`src/rtl/logic_pod_capture_ctrl.sv`:
```
`default_nettype none
// ============================================================================
// Module : logic_pod_capture_ctrl
// Brief  : Write-side capture sequencer for one 8-lane logic pod sample buffer
//          (arm, pre-trigger fill, wait-for-trigger, post-trigger countdown).
// Rev    : 1.0  initial release
// ============================================================================
module logic_pod_capture_ctrl #(
    parameter int DEPTH_BITS = 12
) (
    input  logic                  clk_250mhz,
    input  logic                  rst,
    input  logic                  arm,
    input  logic                  abort,
    input  logic                  trigger,
    input  logic [DEPTH_BITS-1:0] pretrig_len,
    input  logic [DEPTH_BITS-1:0] posttrig_len,
    output logic                  wr_en,
    output logic [DEPTH_BITS-1:0] wr_addr,
    output logic                  busy,
    output logic                  done,
    output logic [DEPTH_BITS-1:0] trig_addr,
    output logic [DEPTH_BITS-1:0] start_addr
);

    typedef enum logic [2:0] {
        S_IDLE    = 3'd0,
        S_PREFILL = 3'd1,
        S_ARMED   = 3'd2,
        S_POST    = 3'd3,
        S_DONE    = 3'd4
    } state_t;

    localparam logic [DEPTH_BITS-1:0] c_ZERO = '0;
    localparam logic [DEPTH_BITS-1:0] c_ONE  = DEPTH_BITS'(1);
    localparam logic [DEPTH_BITS-1:0] c_MAX  = '1;

    state_t                r_state, w_state;
    logic                  r_wr_en, w_wr_en;
    logic                  r_busy, w_busy;
    logic                  r_done, w_done;
    logic [DEPTH_BITS-1:0] r_wr_addr, w_wr_addr;
    logic [DEPTH_BITS-1:0] r_trig_addr, w_trig_addr;
    logic [DEPTH_BITS-1:0] r_start_addr, w_start_addr;
    logic [DEPTH_BITS-1:0] r_pre, w_pre;
    logic [DEPTH_BITS-1:0] r_post, w_post;
    logic [DEPTH_BITS-1:0] r_cnt, w_cnt;
    logic [DEPTH_BITS-1:0] w_room;
    logic [DEPTH_BITS-1:0] w_post_clamp;
    logic [DEPTH_BITS-1:0] w_addr_inc;

    // Post length is clamped so pre + 1 + post never exceeds the buffer depth.
    assign w_room       = c_MAX - pretrig_len;
    assign w_post_clamp = (posttrig_len > w_room) ? w_room : posttrig_len;
    assign w_addr_inc   = r_wr_addr + c_ONE;

    always_comb begin
        w_state      = r_state;
        w_wr_en      = r_wr_en;
        w_busy       = r_busy;
        w_done       = r_done;
        w_wr_addr    = r_wr_addr;
        w_trig_addr  = r_trig_addr;
        w_start_addr = r_start_addr;
        w_pre        = r_pre;
        w_post       = r_post;
        w_cnt        = r_cnt;

        case (r_state)
            S_IDLE, S_DONE: begin
                if (arm) begin
                    w_pre     = pretrig_len;
                    w_post    = w_post_clamp;
                    w_wr_addr = c_ZERO;
                    w_cnt     = c_ZERO;
                    w_wr_en   = 1'b1;
                    w_busy    = 1'b1;
                    w_done    = 1'b0;
                    w_state   = (pretrig_len == c_ZERO) ? S_ARMED : S_PREFILL;
                end
            end
            S_PREFILL: begin
                w_cnt     = r_cnt + c_ONE;
                w_wr_addr = w_addr_inc;
                if (r_cnt == r_pre - c_ONE) begin
                    w_state = S_ARMED;
                end
            end
            S_ARMED: begin
                if (trigger) begin
                    w_trig_addr  = r_wr_addr;
                    w_start_addr = r_wr_addr - r_pre;
                    if (r_post == c_ZERO) begin
                        // Trigger word was the last write; address holds on it.
                        w_state = S_DONE;
                        w_wr_en = 1'b0;
                        w_busy  = 1'b0;
                        w_done  = 1'b1;
                    end else begin
                        w_state   = S_POST;
                        w_cnt     = r_post;
                        w_wr_addr = w_addr_inc;
                    end
                end else begin
                    w_wr_addr = w_addr_inc;
                end
            end
            S_POST: begin
                if (r_cnt == c_ONE) begin
                    w_state = S_DONE;
                    w_wr_en = 1'b0;
                    w_busy  = 1'b0;
                    w_done  = 1'b1;
                end else begin
                    w_cnt     = r_cnt - c_ONE;
                    w_wr_addr = w_addr_inc;
                end
            end
            default: begin
                w_state = S_IDLE;
                w_wr_en = 1'b0;
                w_busy  = 1'b0;
                w_done  = 1'b0;
            end
        endcase

        // Abort overrides everything; result addresses from the last capture survive.
        if (abort) begin
            w_state      = S_IDLE;
            w_wr_en      = 1'b0;
            w_busy       = 1'b0;
            w_done       = 1'b0;
            w_wr_addr    = r_wr_addr;
            w_trig_addr  = r_trig_addr;
            w_start_addr = r_start_addr;
        end
    end

    always_ff @(posedge clk_250mhz) begin
        if (rst) begin
            r_state      <= S_IDLE;
            r_wr_en      <= 1'b0;
            r_busy       <= 1'b0;
            r_done       <= 1'b0;
            r_wr_addr    <= c_ZERO;
            r_trig_addr  <= c_ZERO;
            r_start_addr <= c_ZERO;
            r_pre        <= c_ZERO;
            r_post       <= c_ZERO;
            r_cnt        <= c_ZERO;
        end else begin
            r_state      <= w_state;
            r_wr_en      <= w_wr_en;
            r_busy       <= w_busy;
            r_done       <= w_done;
            r_wr_addr    <= w_wr_addr;
            r_trig_addr  <= w_trig_addr;
            r_start_addr <= w_start_addr;
            r_pre        <= w_pre;
            r_post       <= w_post;
            r_cnt        <= w_cnt;
        end
    end

    assign wr_en      = r_wr_en;
    assign wr_addr    = r_wr_addr;
    assign busy       = r_busy;
    assign done       = r_done;
    assign trig_addr  = r_trig_addr;
    assign start_addr = r_start_addr;

endmodule
`default_nettype wire

```
`config.mk`:
```
export PLATFORM = asap7
export DESIGN_NAME = logic_pod_capture_ctrl
export DESIGN_NICKNAME = d
export VERILOG_FILES = /design/src/rtl/logic_pod_capture_ctrl.sv
export SDC_FILE = /design/constraint.sdc
export NUM_CORES = 1
export LEC_CHECK = 0
export BUFFER_PORTS_ARGS = -buffer_cell BUFx2_ASAP7_75t_R
export CELL_PAD_IN_SITES_DETAIL_PLACEMENT = 0
export CELL_PAD_IN_SITES_GLOBAL_PLACEMENT = 1
export CORE_MARGIN = 0.75
export CORE_UTILIZATION = 30
export CORNER = BC
export CTS_CLUSTER_DIAMETER = 25
export CTS_CLUSTER_SIZE = 40
export DETAILED_ROUTE_END_ITERATION = 12
export PLACE_DENSITY = 0.63
export SLEW_MARGIN = 30
export SYNTH_ARGS = -nofsm -noshare
export SYNTH_HDL_FRONTEND = slang
export SYNTH_SLANG_ARGS = --single-unit
```
`constraint.sdc`:
```
# times in ps, capacitances in fF
create_clock -name clk_250mhz -period 400 [get_ports clk_250mhz]
set_clock_uncertainty 5 [all_clocks]
set_input_delay 20 -clock clk_250mhz [delete_from_list [all_inputs] [get_ports clk_250mhz]]
set_output_delay 20 -clock clk_250mhz [all_outputs]
set_load 5 [all_outputs]
```
==> flow_summary.ini, run 1 <==
[floorplan]
dieArea_um2 = 322
ios = 68
die_h_um = 17.9
die_w_um = 17.9
coreArea_um2 = 266
num_rows = 60
floorplan.initialDensity_pct = 30.5

[global_route]
grt_remaining_overflow = 0
grt_pass1_wl_mm = 2.89
grt_max_degree = 26
grt_pass1_vias = 5494
groute.usage.overall_pct = 6.99

[cts]
postCtsSetupRepairBufs = 0
path_clk_slew_ps = 19
clk_latency_ps = 49
clock-root-buffer = BUFx4
cts.sinks = 77
cts_inserted_buffers = 9
clockBufferDepth = 2
cts_max_level = 3
tritoncts = done

[yosys]
synth.distinct_cells = 49
syn_area_um2 = 81.0
syn_nets = 673
async_flop_share_pct = 0
postSynthCellCount = 643
yosys_warnings = 1
synth-main-ff-cell = DFFHQNx1
ys_seq_elements = 77
synth-seq-area-share_pct = 27.7
avgSynthCellArea_um2 = 0.126

[critical_path]
critPathKind = reg2reg
arrival_ps = 328
cp_common_cell = AO222x2
reg2reg_from = r_pre[0]$_SDFFE_PP0P_
crit_fanout = 6
crit_chain = INVx1 > AND2x2 > FAx1 > MAJx2 > AO221x1 > AO222x2 > AO222x2 > NAND2x1 > XNOR2x2 > OA21x2
critPathCaptureType = flop
crit_path_max_incr_delay_ps = 54
crit_path_start = r_pre[0]$_SDFFE_PP0P_
slowest_stage = DFFHQNx1
cp-start-kind = flop
cp_data_required_time_ps = 437

[power_and_ir_drop]
power_w = 0.000793
ir_drop_mv = 2.76
clock_power_share_pct = 29.8
p_seq_share_pct = 41.5
powerDensity_nw_per_um2 = 8900
p_leak_nw = 60.0
p_sw_share_pct = 30.2
power.internal_w = 0.000554
power_frac_comb_pct = 28.7
p_sw_w = 0.000239

[sta]
finalCritPeriodShare_pct = 72.8
final_hold_viol_count = 0
finalMaxSlewViolations = 0
relSlewSlack_pct = 45.9
rsz0062_at_grt = false
setup_tns_ps = 0
setup_viol = 0
tightest_slew_ps = 173
max_freq_mhz = 3430
timing.final.crit_period_ps = 291

[detailed_routing]
wl_per_cell_um = 2.24
dr_total_vias = 6006
drc = 0
routed_via_density = 7.31
routed_wl_mm = 1.84
drtIter0Drc = 136
antenna_violating_nets_post_route = 0
dr.pass1.iters = 3

[place]
gp_congestion = 0.553
dp_hpwl_mm = 1.41
port_buffers = 67
placed_area_um2 = 85.2

[finish]
synthToLayoutAreaGrowth_pct = 9.95
fin_area_um2 = 89.1
num_antenna_cells = 0
nets = 727
drive_gt1_share_pct = 46.4

[run_status]
status = finished, final reports clean

[worst_hold_path]
min_from = trigger
min_path_type = in2reg

[flow_run]
drv_cap = 0
## critical path: cells and delay by family (launching register included)
family	cells	cell delay (ps)
flip-flops	1	54
AO/OA/AOI/OAI	4	102
buffers and inverters	1	23
AND/OR/NAND/NOR	2	30
XOR/XNOR	1	21
adder cells (fa/ha/maj)	2	48
## sequential cells by signal (all words and copies together), names as in the netlist
register,count
r_cnt,12
r_post,12
busy,1
wr_addr,12
r_pre,12
trig_addr,12
done,1
start_addr,12
r_state,3
## cells in the final DEF, fill, tap and decap left out, drive strengths merged, types with 5 or more instances in the layout
cell	synthesis	final
AOI211	14	14
AOI21	12	12
AND2	29	29
XNOR2	38	38
NAND2	40	40
AO221	5	5
OA211	63	63
OR2	20	20
MAJ	10	10
AND4	10	10
BUF	49	106
AO21	45	45
DFFHQN	77	77
OAI21	10	10
NOR2	12	12
OR5	5	5
OR3	18	18
INV	73	74
OA21	18	18
XOR2	18	18
AND3	31	31
OR4	11	11
## final timing paths
path | to | slack, ps | cells after the start
setup / recovery | start_addr[10]$_SDFFE_PP0P_ | 109 | 10
hold / removal | r_state[1]$_SDFFE_PP0P_ | 1 | 4
setup reg to reg | start_addr[10]$_SDFFE_PP0P_ | 109 | 10
hold reg to reg | r_post[5]$_SDFFE_PP0P_ | 39 | 1
## logic make-up (layout without fill, tap and decap cells)
logic type      Yosys count  in the layout  share of synthesized area (%)
xor+xnor                 56             56                           11.1
buf+inv                 122            181                           9.68
simple gates            183            183                           21.0
fa+ha+maj                11             11                           1.87
compound gates          194            194                           28.6
flops                    77             77                           27.7
## power by group through the flow
| stage | clock [W] | combinational, W | sequential [W] |
|---|---|---|---|
| 6_report | 0.000237 | 0.000227 | 0.000329 |
| 3_5_place_dp | 0 | 0.000223 | 0.000340 |
| 4_1_cts | 0.000239 | 0.000228 | 0.000329 |
| 5_1_grt | 0.000249 | 0.000238 | 0.000330 |
| 2_1_floorplan | 0 | 0.000211 | 0.000328 |
| 3_3_place_gp | 0 | 0.000222 | 0.000340 |
## synthesized netlist by cell type, types with 3 or more instances
library cell / instances / area share [%]
AND2x2: 27 / 2.9
AND3x1: 29 / 3.1
AND4x1: 10 / 1.3
AND5x1: 4 / 0.58
AO21x1: 44 / 4.7
AO221x1: 5 / 0.90
AO22x1: 4 / 0.65
AO32x1: 3 / 0.43
AOI211x1: 14 / 3.0
AOI21x1: 12 / 1.7
BUFx2: 30 / 2.7
BUFx3: 5 / 0.54
BUFx4f: 5 / 0.72
BUFx6f: 9 / 1.6
DFFHQNx1: 77 / 28
INVx1: 67 / 3.6
INVx2: 4 / 0.29
MAJx2: 10 / 1.6
NAND2x1: 40 / 4.3
NOR2x1: 12 / 1.3
OA211x2: 63 / 9.1
OA21x2: 18 / 2.3
OA222x2: 3 / 0.65
OA22x2: 4 / 0.72
OAI21x1: 10 / 1.4
OAI22x1: 4 / 0.72
OR2x2: 20 / 2.2
OR3x1: 16 / 1.7
OR4x1: 9 / 1.1
OR5x1: 5 / 0.72
XNOR2x2: 36 / 7.1
XOR2x2: 17 / 3.4
## final cells by class
cell class / instances / area [um2]
fill: 1273 / 177
multi-input combinational: 444 / 50.7
sequential: 77 / 22.5
timing repair buffer: 92 / 6.77
tap: 120 / 3.50
inverter: 73 / 3.32
clock buffer: 14 / 1.90
clock inverter: 2 / 0.423
## per-stage QoR
step / setup slack [ps] / hold slack, ps / util, % / std cells
2_1_floorplan: 121 / 26.1 / - / 643
6_report: 109 / 1.29 / 33.5 / 822
3_3_place_gp: 111 / 38.2 / 32.1 / 785
5_1_grt: 103 / 0.0377 / 33.5 / 822
4_1_cts: 110 / 0.0258 / 33.5 / 822
3_5_place_dp: 108 / 39.1 / 32.1 / 785
## timing repair
| item | in CTS | in global routing |
|---|---|---|
| endpoints found under the hold margin | 26 | 0 |
| gates resized for setup | 0 | 0 |
| hold buffers | 21 | 0 |
## layer usage
layer / vias to the layer above / global-route usage (%) / routed length (um)
M5: 0 / 1.66 / 34
M2: 3297 / 17.9 / 829
M6: 0 / 0 / 0
M1: 2364 / - / -
M4: 37 / 1.64 / 141
M3: 308 / 12.9 / 836
M7: - / 0 / 0
Power figures use the tool's default switching activity.
==> run 2, diff against run 1 <==
ABC_AREA = 1   (was not set)
PLACE_DENSITY = 0.66   (was 0.63)
clock period = 240 ps   (was 400 ps; I/O delays follow)
==> run 2 against run 1 <==
Count of clock-buffer cells in the layout decreased by 4. Sequential cell count unchanged. Sequential share of layout area decreased by 3.1 points. Synthesized area increased by 6.7%. Via count increased by 9.7%. Cell area increased by 14%. Non-clock buffer count increased by 81. Register-to-register slack got worse by 100 ps. Power increased by 75%. Critical path depth decreased by 2. First-iteration DRC count decreased by 10%.
==> flow_summary.ini, run 2 <==
[place]
gp_congestion = 0.547
port_buffers = 67
dp_hpwl_mm = 1.52
pre_cts_slack_ps = 11.1

[cts]
clk_latency_ps = 49
path_clk_slew_ps = 21
clock-root-buffer = BUFx4
cts.sinks = 77
clockBufferDepth = 2
cts_inserted_buffers = 9
tritoncts = done
cts_max_level = 3

[yosys]
synth.distinct_cells = 37
async_flop_share_pct = 0
avgSynthCellArea_um2 = 0.117
yosys_warnings = 1
syn_area_um2 = 86.5
synth.largest_area_cell = DFFHQNx1
netlist.area_leader.share_pct = 26.0
synth-seq-area-share_pct = 26.0
ys_seq_elements = 77
synthTopCellsByCount = INVx1, OA21x2, DFFHQNx1
synthTopCellsByArea = DFFHQNx1, OA21x2, AOI21x1
syn_nets = 768
yosysMostFrequentCell = INVx1
synth-main-ff-cell = DFFHQNx1
postSynthCellCount = 738

[critical_path]
cp_data_required_time_ps = 271
critPathCaptureType = flop
cp-start-kind = flop
crit_fanout = 14
arrival_ps = 263
critPathKind = reg2reg

[global_route]
grt_pass1_wl_mm = 3.10
grt_max_degree = 37
grt_pass1_vias = 6145
groute.usage.overall_pct = 7.09
grt_remaining_overflow = 0

[sta]
finalCritPeriodShare_pct = 96.7
max_freq_mhz = 4310
setup_viol = 0
setup_tns_ps = 0
final_hold_viol_count = 0
rsz0062_at_grt = false
worst_slack_ps = 7.85
tightest_slew_ps = 125
timing.final.crit_period_ps = 232
finalMaxSlewViolations = 0
relSlewSlack_pct = 60.8

[detailed_routing]
routed_via_density = 6.54
dr_total_vias = 6590
antenna_violating_nets_post_route = 0
wl_per_cell_um = 1.94
drtIter0Drc = 122
drc = 0
routed_wl_mm = 1.96
dr.pass1.iters = 3

[flow_run]
drv_cap = 0

[finish]
drive_gt1_share_pct = 42.5
final_common_cell = BUFx2
most-common-layout-cells = BUFx2, INVx1, OA21x2
synthToLayoutAreaGrowth_pct = 17.8
nFillCells = 1459
nets = 910
num_antenna_cells = 0

[power_and_ir_drop]
power_w = 0.00139
powerDensity_nw_per_um2 = 13600
power.internal_w = 0.000908
clock_power_share_pct = 26.3
power_frac_comb_pct = 34.9
ir_drop_mv = 2.75
p_leak_nw = 68.9
p_sw_share_pct = 34.7
p_seq_share_pct = 38.8
p_sw_w = 0.000482

[floorplan]
dieArea_um2 = 342
floorplan.initialDensity_pct = 30.5
die_h_um = 18.5
die_w_um = 18.5
ios = 68
num_rows = 62
coreArea_um2 = 284

[run_status]
status = finished, final reports clean

[worst_hold_path]
min_path_type = in2reg
## run 2: kinds of logic (layout without fill, tap and decap cells)
| family | Yosys count | in the layout | synth area share, % |
|---|---|---|---|
| and+or+nand+nor | 231 | 231 | 26.6 |
| AOI/OAI and AO/OA | 232 | 232 | 28.4 |
| buffers and inverters | 149 | 295 | 10.0 |
| DFF | 77 | 77 | 26.0 |
| adders and majority gates | 5 | 5 | 0.843 |
| xor gates and xnor gates | 44 | 44 | 8.17 |
## run 2: metrics by stage
stage / hold WS [ps] / area [um2] / std cells / util (%)
6_report: 3.71 / 102 / 1008 / 35.9
5_1_grt: 3.12 / 102 / 1008 / 35.9
4_1_cts: 1.57 / 102 / 1008 / 35.9
3_5_place_dp: 29.5 / 95.6 / 936 / 33.7
3_3_place_gp: 29.3 / 95.6 / 936 / 33.7
2_1_floorplan: 12.6 / 86.5 / 738 / -
## run 2: worst paths after layout
path / from / slack, ps / depth (start not counted) / endpoint
worst max-delay path: r_state[1]$_SDFFE_PP0P_ / 8 / 8 / wr_addr[8]$_SDFFE_PP0P_
worst min-delay path: pretrig_len[11] / 4 / 5 / r_pre[11]$_SDFFE_PP0P_
worst max register to register: r_state[1]$_SDFFE_PP0P_ / 8 / 8 / wr_addr[8]$_SDFFE_PP0P_
worst min register to register: start_addr[10]$_SDFFE_PP0P_ / 41 / 2 / start_addr[10]$_SDFFE_PP0P_
## run 2: worst max-delay path: stages (launching register included)
cell and delay [ps]:
DFFHQNx1 55, AND3x4 27, INVx2 7, BUFx3 23, AO221x1 33, NOR2x2 14, INVx2 26, NAND2x1 12
AOI21x1 9
## run 2: area by class of cell
| class | count | area, um2 | area share, % |
|---|---|---|---|
| well taps | 124 | 3.62 | 3.55 |
| multi-input cells | 512 | 55.4 | 54.4 |
| clock buffers | 10 | 1.36 | 1.33 |
| clock inverters | 5 | 0.714 | 0.701 |
| repair buffers | 173 | 13.5 | 13.3 |
| inverters | 107 | 4.86 | 4.77 |
| flip-flops and latches | 77 | 22.5 | 22.1 |
## run 2: repair_timing
action	4_1_cts	5_1_grt
resized for setup	0	1
setup buffers	0	0
hold buffers	57	0
setup endpoints to repair	0	1
hold endpoints to repair	28	0
## run 2: routing by layer
| layer | wire [um] | GRT usage, % |
|---|---|---|
| M7 | 0 | 0 |
| M6 | 0 | 0 |
| M5 | 36 | 1.45 |
| M4 | 104 | 1.18 |
| M3 | 953 | 14.2 |
| M2 | 863 | 17.5 |
## run 2: power groups by stage
| stage | Sequential [W] | Combinational (W) | Clock (W) |
|---|---|---|---|
| after floorplan | 0.000549 | 0.000407 | 0 |
| after global placement | 0.000558 | 0.000462 | 0 |
| after detailed placement | 0.000558 | 0.000462 | 0 |
| after CTS | 0.000539 | 0.000486 | 0.000369 |
| after global routing | 0.000541 | 0.000505 | 0.000384 |
| final | 0.000539 | 0.000484 | 0.000366 |
